<file path="src/rtl/alu_issue_stage.sv">
// ALU issue stage: decodes 16-bit instructions, reads an 8x16 register file
// with writeback bypass, and presents operands through a single-entry output register.
module alu_issue_stage #(
  parameter int unsigned ILL_CNT_W = 8
) (
  input  logic                 clk,
  input  logic                 rst,
  input  logic                 in_valid,
  output logic                 in_ready,
  input  logic [15:0]          in_instr,
  output logic                 out_valid,
  input  logic                 out_ready,
  output logic [15:0]          alu_a,
  output logic [15:0]          alu_b,
  output logic [3:0]           alu_control,
  output logic [2:0]           out_rd,
  input  logic                 wb_en,
  input  logic [2:0]           wb_rd,
  input  logic [15:0]          wb_data,
  output logic [ILL_CNT_W-1:0] ill_count
);

  logic [15:0]          rf_q [8];
  logic [15:0]          rf_d [8];
  logic                 out_valid_q, out_valid_d;
  logic [15:0]          alu_a_q, alu_a_d;
  logic [15:0]          alu_b_q, alu_b_d;
  logic [3:0]           alu_control_q, alu_control_d;
  logic [2:0]           out_rd_q, out_rd_d;
  logic [ILL_CNT_W-1:0] ill_count_q, ill_count_d;

  logic [3:0]  opcode;
  logic [2:0]  rd, rs1, rs2;
  logic [15:0] rs1_val, rs2_val;
  logic        accept, legal;
  logic        unused_bits;

  assign opcode      = in_instr[15:12];
  assign rd          = in_instr[11:9];
  assign rs1         = in_instr[8:6];
  assign rs2         = in_instr[5:3];
  assign unused_bits = ^in_instr[2:0];

  assign in_ready = !out_valid_q || out_ready;
  assign accept   = in_valid && in_ready;
  assign legal    = (opcode <= 4'd5);

  // Same-cycle writeback wins over the stored value; r0 always reads zero.
  always_comb begin
    rs1_val = rf_q[rs1];
    if (wb_en && (wb_rd == rs1)) rs1_val = wb_data;
    if (rs1 == 3'd0) rs1_val = '0;
    rs2_val = rf_q[rs2];
    if (wb_en && (wb_rd == rs2)) rs2_val = wb_data;
    if (rs2 == 3'd0) rs2_val = '0;
  end

  always_comb begin
    rf_d = rf_q;
    if (wb_en && (wb_rd != 3'd0)) rf_d[wb_rd] = wb_data;
  end

  always_comb begin
    out_valid_d   = out_valid_q;
    alu_a_d       = alu_a_q;
    alu_b_d       = alu_b_q;
    alu_control_d = alu_control_q;
    out_rd_d      = out_rd_q;
    ill_count_d   = ill_count_q;
    if (accept && legal) begin
      out_valid_d   = 1'b1;
      alu_a_d       = rs1_val;
      alu_b_d       = rs2_val;
      alu_control_d = opcode;
      out_rd_d      = rd;
    end else if (accept) begin
      out_valid_d = 1'b0;
      if (ill_count_q != '1) ill_count_d = ill_count_q + 1'b1;
    end else if (out_ready) begin
      out_valid_d = 1'b0;
    end
  end

  always_ff @(posedge clk or posedge rst) begin
    if (rst) begin
      for (int unsigned i = 0; i < 8; i++) rf_q[i] <= '0;
      out_valid_q   <= 1'b0;
      alu_a_q       <= '0;
      alu_b_q       <= '0;
      alu_control_q <= '0;
      out_rd_q      <= '0;
      ill_count_q   <= '0;
    end else begin
      rf_q          <= rf_d;
      out_valid_q   <= out_valid_d;
      alu_a_q       <= alu_a_d;
      alu_b_q       <= alu_b_d;
      alu_control_q <= alu_control_d;
      out_rd_q      <= out_rd_d;
      ill_count_q   <= ill_count_d;
    end
  end

  assign out_valid   = out_valid_q;
  assign alu_a       = alu_a_q;
  assign alu_b       = alu_b_q;
  assign alu_control = alu_control_q;
  assign out_rd      = out_rd_q;
  assign ill_count   = ill_count_q;

endmodule

</file>
<file path="config.mk">
export PLATFORM = ihp-sg13g2
export DESIGN_NAME = alu_issue_stage
export DESIGN_NICKNAME = d
export VERILOG_FILES = /design/src/rtl/alu_issue_stage.sv
export SDC_FILE = /design/constraint.sdc
export NUM_CORES = 1
export LEC_CHECK = 0
export BUFFER_PORTS_ARGS = -buffer_cell sg13g2_buf_2
export CAP_MARGIN = 10
export CORE_MARGIN = 35
export CORE_UTILIZATION = 35
export CTS_CLUSTER_DIAMETER = 150
export DETAILED_ROUTE_END_ITERATION = 7
export SLEW_MARGIN = 20
export SYNTH_ARGS = -nofsm -noshare
export SYNTH_HDL_FRONTEND = slang
export SYNTH_SLANG_ARGS = --single-unit
</file>
<file path="constraint.sdc">
create_clock -name clk -period 4.8 [get_ports clk]
set_input_delay 0 -clock clk [delete_from_list [all_inputs] [get_ports clk]]
set_output_delay 0 -clock clk [all_outputs]
set_load 0.01 [all_outputs]
</file>
==> metrics.txt, run 1 <==
max-cap viol count=0; largest net degree at the start of global routing=17; post-layout minimum cycle time=1.68 ns; synthesized flop and latch total=between 150 and 200; crit share post-route=a little over a third; max-fanout violation count=1; Metal4 WL=830 µm; Post-Syn Nets=slightly above 700; RSZ-0062 raised after global routing=no; Critical Path RT=5.05 ns; synth warn=1; largest cells by area after synthesis=dfrbpq_1 (50%), mux2_1 (18%), mux4_1 (7.8%), nand3_1 (3.9%), a221oi_1 (3.0%); Multi-input gate area=6610 µm²; final hold violation count=0; Setup CP Type=input pin to register; # port buffers=85; CTS buffer count=a little under 50; Primary FF master, synth=dfrbpq_1; LEAKAGE=1760 nW; first-pass GRT wire length=approximately 49 mm; vias in the first global route=6608; maximum root-to-sink buffer count=3; Overall Global Routing Usage=between 5 and 6%; clk slew on worst S/H paths=about 0.020 ns; startpoint types=input pin; Taps Inserted=0; Power Density=around 240 nW/µm²; vias per inst=approximately 7; DRC violations left=0; failing checks=fanout limit; sequential fraction of the synthesis area=between 50% and 60%; synthesized area=15600 µm²; I/O Pins=a little under 90; number of antenna violations at the first check in global routing=0; Register Area=slightly below 8000 µm²; most frequent cells after synthesis=dfrbpq_1 (160), mux2_1 (152), nand3_1 (67), nand2_1 (38), nor2b_1 (38); Rows=55; final WL=about 32 mm; post-synth top area cell=dfrbpq_1; Synth cell types=29; Critical Path Sink Type=register; drt wl/cell=about 37 µm; setup TNS=0 ns; Die ar.=79200 µm²; crit-path max FO=8; clk sinks=160; Detailed Routing Iterations Pass 1=4; top-area cell type share of the netlist area=between 50% and 60%; Worst Skew=~0.013 ns; final net count=913; DRT iter0 DRCs=between 200 and 300; Placed Area=16000 µm²; Slew headroom=between 80% and 90%; Initial Util=between 30% and 40%; Routability Congestion=between 0.5 and 0.6; DIE HEIGHT=~280 µm; Slew Limit Fails=0; HP Class=input pin to register; maximum VDD drop=around 4.8 mV; CTS root buf=buf_8; final setup fails=0; top sig layer=Metal5; Detailed Place HPWL=~25 mm; share of cells above drive strength 1=~16%; total grt overflow=0; Ant. Diodes=0; hold_ws=between 0.07 and 0.08 ns; fill count=2542; synthesized instance count=roughly 680; status=finished, violations left; CTS tree=built; core outline area=around 44000 µm²; htree depth=5; die width=roughly 280 µm; Metal3 WL=between 15 and 20 mm; antenna viol nets, final=0; Syn Area/Cell=approximately 23 µm²; Skew-Pair Late Insertion Delay=0.38 ns; top-count cell post-synth=dfrbpq_1; area delta synth->final=15.6%; via count=6020; Worst EP arrival=roughly 1.9 ns; Fmax=roughly 600 MHz; cell area after layout=between 15000 and 20000 µm²; WL Metal2=approximately 16 mm; worst slew pin tran=between 0.4 and 0.5 ns; Resized cells post-CTS=0
final timing paths:
kind                                startpoint              to  slack, ns  cells after the start
worst max-delay path                  wb_rd[2]       alu_b[13]       3.12                      9
worst min-delay path               in_instr[3]       alu_b[13]       0.07                      4
worst max register to register       out_valid        alu_a[8]       3.18                      8
worst min register to register  alu_control[3]  alu_control[3]       0.27                      1
max in group asynchronous                  rst       out_valid       3.17                      8
min in group asynchronous                  rst        rf_q[83]       0.37                      3
critical path, cell delays in order:
cell and delay [ns]:
dlygate4sd3_1 0.35, buf_2 0.12, xnor2_1 0.11, and4_1 0.32, buf_1 0.27, buf_1 0.21, nand3_1 0.10, dlygate4sd3_1 0.39
nand3_1 0.04
through the flow:
step	worst slack [ns]	std cells	util (%)	power, W
global route	3.04	871	41.2	0.00450
detailed placement	2.99	788	36.5	0.00291
CTS	3.17	871	41.2	0.00436
finish	3.12	871	41.2	0.00435
global placement	3.00	788	36.5	0.00290
floorplan	1.87	679	-	0.00273
registers in the layout, indices dropped and copies added (netlist names):
name	flops
alu_a	16
alu_control	4
out_rd	3
ill_count	8
rf_q	112
out_valid	1
alu_b	16
repair_timing:
action	in CTS	in global routing
setup buffers	0	0
hold buffers	34	0
hold endpoints to repair	74	0
cell families (layout without fill, tap and decap cells):
| family | Yosys count | count (layout) | synth area share [%] |
|---|---|---|---|
| buffers and inverters | 89 | 281 | 7.65 |
| multiplexers | 184 | 184 | 25.4 |
| AO/OA/AOI/OAI | 34 | 34 | 3.14 |
| XOR/XNOR | 11 | 11 | 1.02 |
| flip-flops | 160 | 160 | 50.1 |
| AND/OR/NAND/NOR | 201 | 201 | 12.7 |
power breakdown:
part           internal (W)  switching [W]
clock network      0.000987       0.000442
registers           0.00219       0.000142
logic              0.000336       0.000247
routing by layer:
layer	track usage, %	vias to the layer above
Metal1	-	3066
Metal2	12.5	2822
Metal3	9.27	130
Metal4	0.0900	2
Metal5	0	-
layout make-up:
cell class / instances / area share, %
clock buffer: 49 / 8.31
inverter: 6 / 0.181
multi-input combinational: 430 / 36.6
sequential: 160 / 43.3
timing repair buffer: 226 / 11.6
layout by cell type (no fill, tap or decap), types with 33 or more instances in the layout:
master,Yosys,routed
buf_2,18,85
nand2_1,38,38
nor2b_1,38,38
dlygate4sd3_1,0,34
nand3_1,67,67
buf_1,23,107
buf_8,18,33
dfrbpq_1,160,160
mux2_1,152,152
Note: power is estimated with default switching activity, not from simulation.
==> run 2, diff against run 1 <==
- clock period: 4.8 -> 1.55 ns (I/O delays scaled with it)
==> run 2 against run 1 <==
The flow still finishes with violations (fanout limit). Hold slack lost 0.046 ns. Core utilization grew 0.62 points. Setup slack lost 2.9 ns. Design area grew 1.5%. Register-to-register slack lost 2.9 ns. Total power grew to 3.1 times the previous value. First-iteration DRC count shrank 15%. Die area is the same. Sequential share of layout area shrank 0.64 points. Critical path type is now register to register. Largest power group unchanged.
==> metrics.txt, run 2 (same netlist as run 1, synthesis figures left out) <==
NetSw=0.00257 W; commonest non-fill, non-tap cell in the layout=dfrbpq_1; RSZ-0062 raised after global routing=no; Post CTS Setup Buffer Count=0; Switching Fraction=a little under a fifth; Multi-input gate area=roughly 6600 µm²; Power Density=~730 nW/µm²; Slew headroom=just over 80%; DRT iter0 DRCs=between 200 and 250; Critical Path Sink Type=register; Metal3 WL=15.0 mm; Overall Global Routing Usage=under 10%; crit-path max FO=8; final net count=approximately 940; Detailed Routing Iterations Pass 1=4; max-cap viol count=0; startpoint types=register; number of antenna violations at the first check in global routing=0; htree depth=5; drt wl/cell=36.3 µm; Taps Inserted=0; vias in the first global route=approximately 6.5k; DIE HEIGHT=281 µm; final WL=~33 mm; largest net degree at the start of global routing=17; CTS root buf=buf_8; Resized cells post-CTS=0; CP startpoint=out_valid; Worst R2R Path Depth=4; total grt overflow=0; fill count=~2.6k; clock power share=approximately 33%; Design Power=between 0.01 and 0.015 W; family with the most delay on the worst path=simple AND/OR/NAND/NOR gates; R2R Setup Slk=between 0.2 and 0.3 ns; r2r endpoint=alu_control[0]; antenna viol nets, final=0; crit-path cells=nand2b_1 > nand3_1 > mux2_1 > dlygate4sd3_1; share of cells above drive strength 1=between 10% and 20%; P_int=0.0109 W; crit share post-route=between 80% and 90%; WL Metal2=roughly 17 mm; Fmax=772 MHz; maximum VDD drop=roughly 5.4 mV; core outline area=between 40000 and 50000 µm²; Register Area=slightly below 8000 µm²; max-fanout violation count=1; area delta synth->final=17.3%; # port buffers=85; CTS buffer count=between 40 and 50; worst slew pin tran=0.433 ns; setup TNS=0 ns; CP max stage delay=around 0.39 ns; first-pass GRT wire length=between 40 and 50 mm; Initial Util=around 36%; Worst Skew=0.0109 ns; final hold violation count=0; vias per inst=6.75; maximum root-to-sink buffer count=3; Routability Congestion=slightly above 0.5; clk sinks=between 150 and 200; slowest CP cell=dlygate4sd3_1; Detailed Place HPWL=approximately 26 mm; I/O Pins=between 80 and 90; Worst EP arrival=around 1.6 ns; Worst Setup EP=alu_control[0]; most frequent cells in the layout=dfrbpq_1 (160), mux2_1 (152), buf_1 (110); die width=between 200 and 300 µm; failing checks=fanout limit; max reg flops=between 100 and 150; Critical Path RT=~1.8 ns; crit path buf inv count=1; final setup fails=0; DRC violations left=0; Die ar.=around 80000 µm²; Slew Limit Fails=0; Metal4 WL=717 µm; Reg with most FFs=rf_q; Ant. Diodes=0; HP Class=input pin to register; Skew-Pair Late Insertion Delay=roughly 0.38 ns; WP depth=4; Rows=55; CTS tree=built; r2r startpoint=out_valid; via count=about 6k; Setup CP Type=register to register; clk slew on worst S/H paths=0.03 ns; LEAKAGE=approximately 1700 nW; Seq pwr share=53.7%; Combinational Power Share=a little over an eighth; hold_ws=between 0.02 and 0.03 ns; status=finished, violations left; post-layout minimum cycle time=1.30 ns
[run 2: cell types whose count changed in the layout (fill, tap and decap cells not counted), sizes merged]
cell | before | now
buf | 241 | 269
dlygate4sd3 | 34 | 31
[run 2: how the worst min path moves through the flow]
stage	slack, ns	depth (start not counted)	from	to
global route	0.03	4	wb_en	rf_q[74]
floorplan	0.13	1	in_instr[12]	alu_control[0]
finish	0.03	4	wb_en	rf_q[74]
global placement	0.19	2	in_instr[9]	out_rd[0]
CTS	0.01	4	wb_en	rf_q[74]
detailed placement	0.19	2	in_instr[10]	out_rd[1]
[run 2: tightest hold or removal path: stages]
cell and delay, ns:
buf_2 0.09, nand2_1 0.06, nor3_1 0.08, mux2_1 0.11
[run 2: routing by layer]
metal   global-route usage (%)  part of all wire, %  up-vias
Metal1                       -                    -     3126
Metal2                    12.7                   52     2833
Metal3                    8.90                   46       90
Metal4                   0.117                  2.2        0
Metal5                       0                    0        -
[run 2: what timing repair did]
item	CTS	global route
endpoints found under the hold margin	79	0
setup endpoints to repair	0	0
hold buffers	31	0
[run 2: through the flow]
step           setup slack [ns]  util (%)  std cells  instance area [µm²]
6_report                  0.254      41.8        896                18400
2_1_floorplan             0.570         -        679                15700
3_5_place_dp              0.220      37.2        816                16400
5_1_grt                   0.149      41.8        896                18400
3_3_place_gp              0.214      37.2        816                16400
4_1_cts                   0.227      41.8        896                18400
[run 2: area by class of cell]
type,instances,area share (%)
Sequential cell,160,42.7
Timing Repair Buffer,251,12.9
Multi-Input combinational cell,430,36.0
Clock buffer,49,8.19
Inverter,6,0.208
[run 2: power by group through the flow]
stage | clock [W] | combinational, W | sequential (W)
floorplan | 0 | 0.00120 | 0.00719
global placement | 0 | 0.00175 | 0.00726
detailed placement | 0 | 0.00178 | 0.00728
CTS | 0.00443 | 0.00186 | 0.00725
global route | 0.00463 | 0.00201 | 0.00734
finish | 0.00441 | 0.00184 | 0.00724
==> run 3, diff against run 2 <==
- ABC_AREA: unset -> 1
- clock period: 1.55 -> 1.3 ns (I/O delays scaled with it)
==> run 3 against run 2 <==
The flow still finishes with violations (fanout limit). Routed wire length up 27%. Sequential share of layout area fell by 3.8 points. Synthesized area rose by 9.6%. Critical path type is now input pin to register. Critical endpoint is now rf_q[15].
==> metrics.txt, run 3 <==
status=finished, violations left; failing checks=fanout limit; maximum root-to-sink buffer count=3; Reg with most FFs=rf_q; Slew headroom=86.7%; clk sinks=160; sequential fraction of the synthesis area=45.7%; final setup fails=0; Seq pwr share=between 50% and 60%; antenna viol nets, final=0; most frequent cells after synthesis=nand2_1 (445), dfrbpq_1 (160), o21ai_1 (116), nand3_1 (93), nor2_1 (62); top-count cell post-synth=nand2_1; DP Worst Slack=0.138 ns; top-area cell type share of the netlist area=between 40% and 50%; via count=8800; crit-path cells=dlygate4sd3_1 > buf_2 > nand2_2 > nor2_2 > nand2_1 > dlygate4sd3_1 > o21ai_1 > dlygate4sd3_1; Combinational Power Share=roughly 14%; post-synth top area cell=dfrbpq_1; Setup CP Type=input pin to register; Detailed Routing Iterations Pass 1=5; Die ar.=roughly 85000 µm²; Detailed Place HPWL=between 30 and 40 mm; Skew-Pair Late Insertion Delay=about 0.39 ns; area delta synth->final=17.6%; synth warn=1; Routability Congestion=0.521; Overall Global Routing Usage=around 6.4%; CTS buffer count=just under 50; Syn Area/Cell=about 14 µm²; Fmax=roughly 810 MHz; CTS root buf=buf_8; final WL=a little over 40 mm; crit path buf inv count=4; Design Power=around 0.016 W; I/O Pins=about 90; largest net degree at the start of global routing=17; Multi-input gate area=just under 8000 µm²; Setup WS post-layout=around 0.065 ns; Post-Syn Nets=1255; vias per inst=~6.0; setup TNS=0 ns; synthesized flop and latch total=160; commonest non-fill, non-tap cell in the layout=nand2_1; crit share post-route=a little over nine tenths; largest cells by area after synthesis=dfrbpq_1 (46%), nand2_1 (19%), o21ai_1 (6.1%), nand3_1 (4.9%), nand2_2 (3.2%); synthesized area=roughly 17000 µm²; Ant. Diodes=0; RSZ-0062 raised after global routing=no; # port buffers=85; core outline area=between 40000 and 50000 µm²; share of cells above drive strength 1=a little under a fifth; HP Class=input pin to register; worst slew pin tran=around 0.33 ns; startpoint types=input pin; Rows=57; Taps Inserted=0; fill count=2984; die width=about 300 µm; DRC violations left=0; Primary FF master, synth=dfrbpq_1; synthesized instance count=around 1.2k; post-layout minimum cycle time=between 1 and 1.5 ns; DIE HEIGHT=about 290 µm; Worst EP arrival=1.48 ns; slowest CP cell=dlygate4sd3_1; max-fanout violation count=1; vias in the first global route=8970; max-cap viol count=0; clock power share=between 30% and 40%; CP max stage delay=around 0.4 ns; max reg flops=112; Critical Path RT=~1.6 ns; maximum VDD drop=~25 mV; NetSw=approximately 0.0034 W; Register Area=7840 µm²; filler-free cell count of the finished design=approximately 1.5k; DRT iter0 DRCs=between 500 and 600; most frequent cells in the layout=nand2_1 (444), dfrbpq_1 (160), buf_1 (128); hold_ws=between 0.02 and 0.03 ns; clk slew on worst S/H paths=roughly 0.03 ns; Power Density=just under 800 nW/µm²; Critical Path Sink Type=register; Switching Fraction=a little over a fifth; Initial Util=36.0%; number of antenna violations at the first check in global routing=0; P_int=0.0125 W; final hold violation count=0; crit-path max FO=5; crit-path most repeated cell=dlygate4sd3_1; placed cell count=about 1.4k; total grt overflow=0; family with the most delay on the worst path=buffers and inverters; LEAKAGE=around 1800 nW; CTS tree=built; htree depth=5; Synth cell types=30; Slew Limit Fails=0; Worst Skew=0.0221 ns; drt wl/cell=roughly 28 µm; first-pass GRT wire length=around 63 mm; final net count=1508
run 3: changes by cell type after synthesis, moves of 32 or more:
cell / previous run / this run
o21ai_1: 0 / 116
a221oi_1: 32 / 0
mux2_1: 152 / 2
mux4_1: 32 / 0
nand2_2: 0 / 50
or4_1: 32 / 0
inv_1: 6 / 45
a21oi_1: 0 / 43
nand2_1: 38 / 445
nor2_1: 1 / 62
run 3: per-layer routing:
metal | routed length, µm | GRT usage, %
Metal2 | 19900 | 14.7
Metal3 | 19700 | 10.9
Metal4 | 1810 | 0.224
Metal5 | 1 | 0
run 3: area by class of cell:
type,instances,share of cell area (%)
flip-flops and latches,160,38.8
multi-input cells,913,38.4
repair buffers,279,13.0
clock buffers,49,7.45
inverters,65,2.30
run 3: worst paths after layout:
check,start,to,slack [ns],cells past startpoint
max in group asynchronous,rst,rf_q[14],0.55,5
worst min register to register,alu_control[3],alu_control[3],0.27,1
worst max register to register,out_valid,alu_a[5],0.17,7
worst max-delay path,wb_rd[1],rf_q[15],0.07,8
worst min-delay path,wb_rd[0],rf_q[63],0.03,4
min in group asynchronous,rst,rf_q[38],0.35,4
run 3: logic make-up (layout without fill, tap and decap cells):
logic type | count (synthesis) | in the layout | share of synthesized area (%)
simple gates | 715 | 715 | 33.3
compound gates | 181 | 181 | 10.3
mux | 6 | 6 | 0.677
xor+xnor | 11 | 11 | 0.931
flops | 160 | 160 | 45.7
buf+inv | 142 | 393 | 9.18
run 3: power groups by stage:
stage | logic (W) | registers [W] | clock network [W]
2_1_floorplan | 0.00140 | 0.00834 | 0
3_3_place_gp | 0.00210 | 0.00839 | 0
3_5_place_dp | 0.00215 | 0.00840 | 0
4_1_cts | 0.00223 | 0.00836 | 0.00534
5_1_grt | 0.00249 | 0.00845 | 0.00558
6_report | 0.00221 | 0.00836 | 0.00531
run 3: metrics by stage:
step                      instance area [µm²]  utilization [%]
after floorplan                         17200                -
after global placement                  18100             38.0
after detailed placement                18100             38.0
after CTS                               20100             42.2
after global routing                    20200             42.3
final                                   20200             42.3
run 3: timing repair:
item                                   CTS  global route
resized for setup                        0             1
setup endpoints to repair                0             1
endpoints found under the hold margin   67             1
hold buffers                            31             1
setup buffers                            0             3
run 3: worst register-to-register path, stage delays in order, from the launching register on:
cell,delay [ns]
dfrbpq_1,0.19
a21oi_2,0.09
and2_2,0.17
nand2_2,0.08
buf_1,0.23
a21oi_2,0.12
nand2_2,0.10
nand2_2,0.04
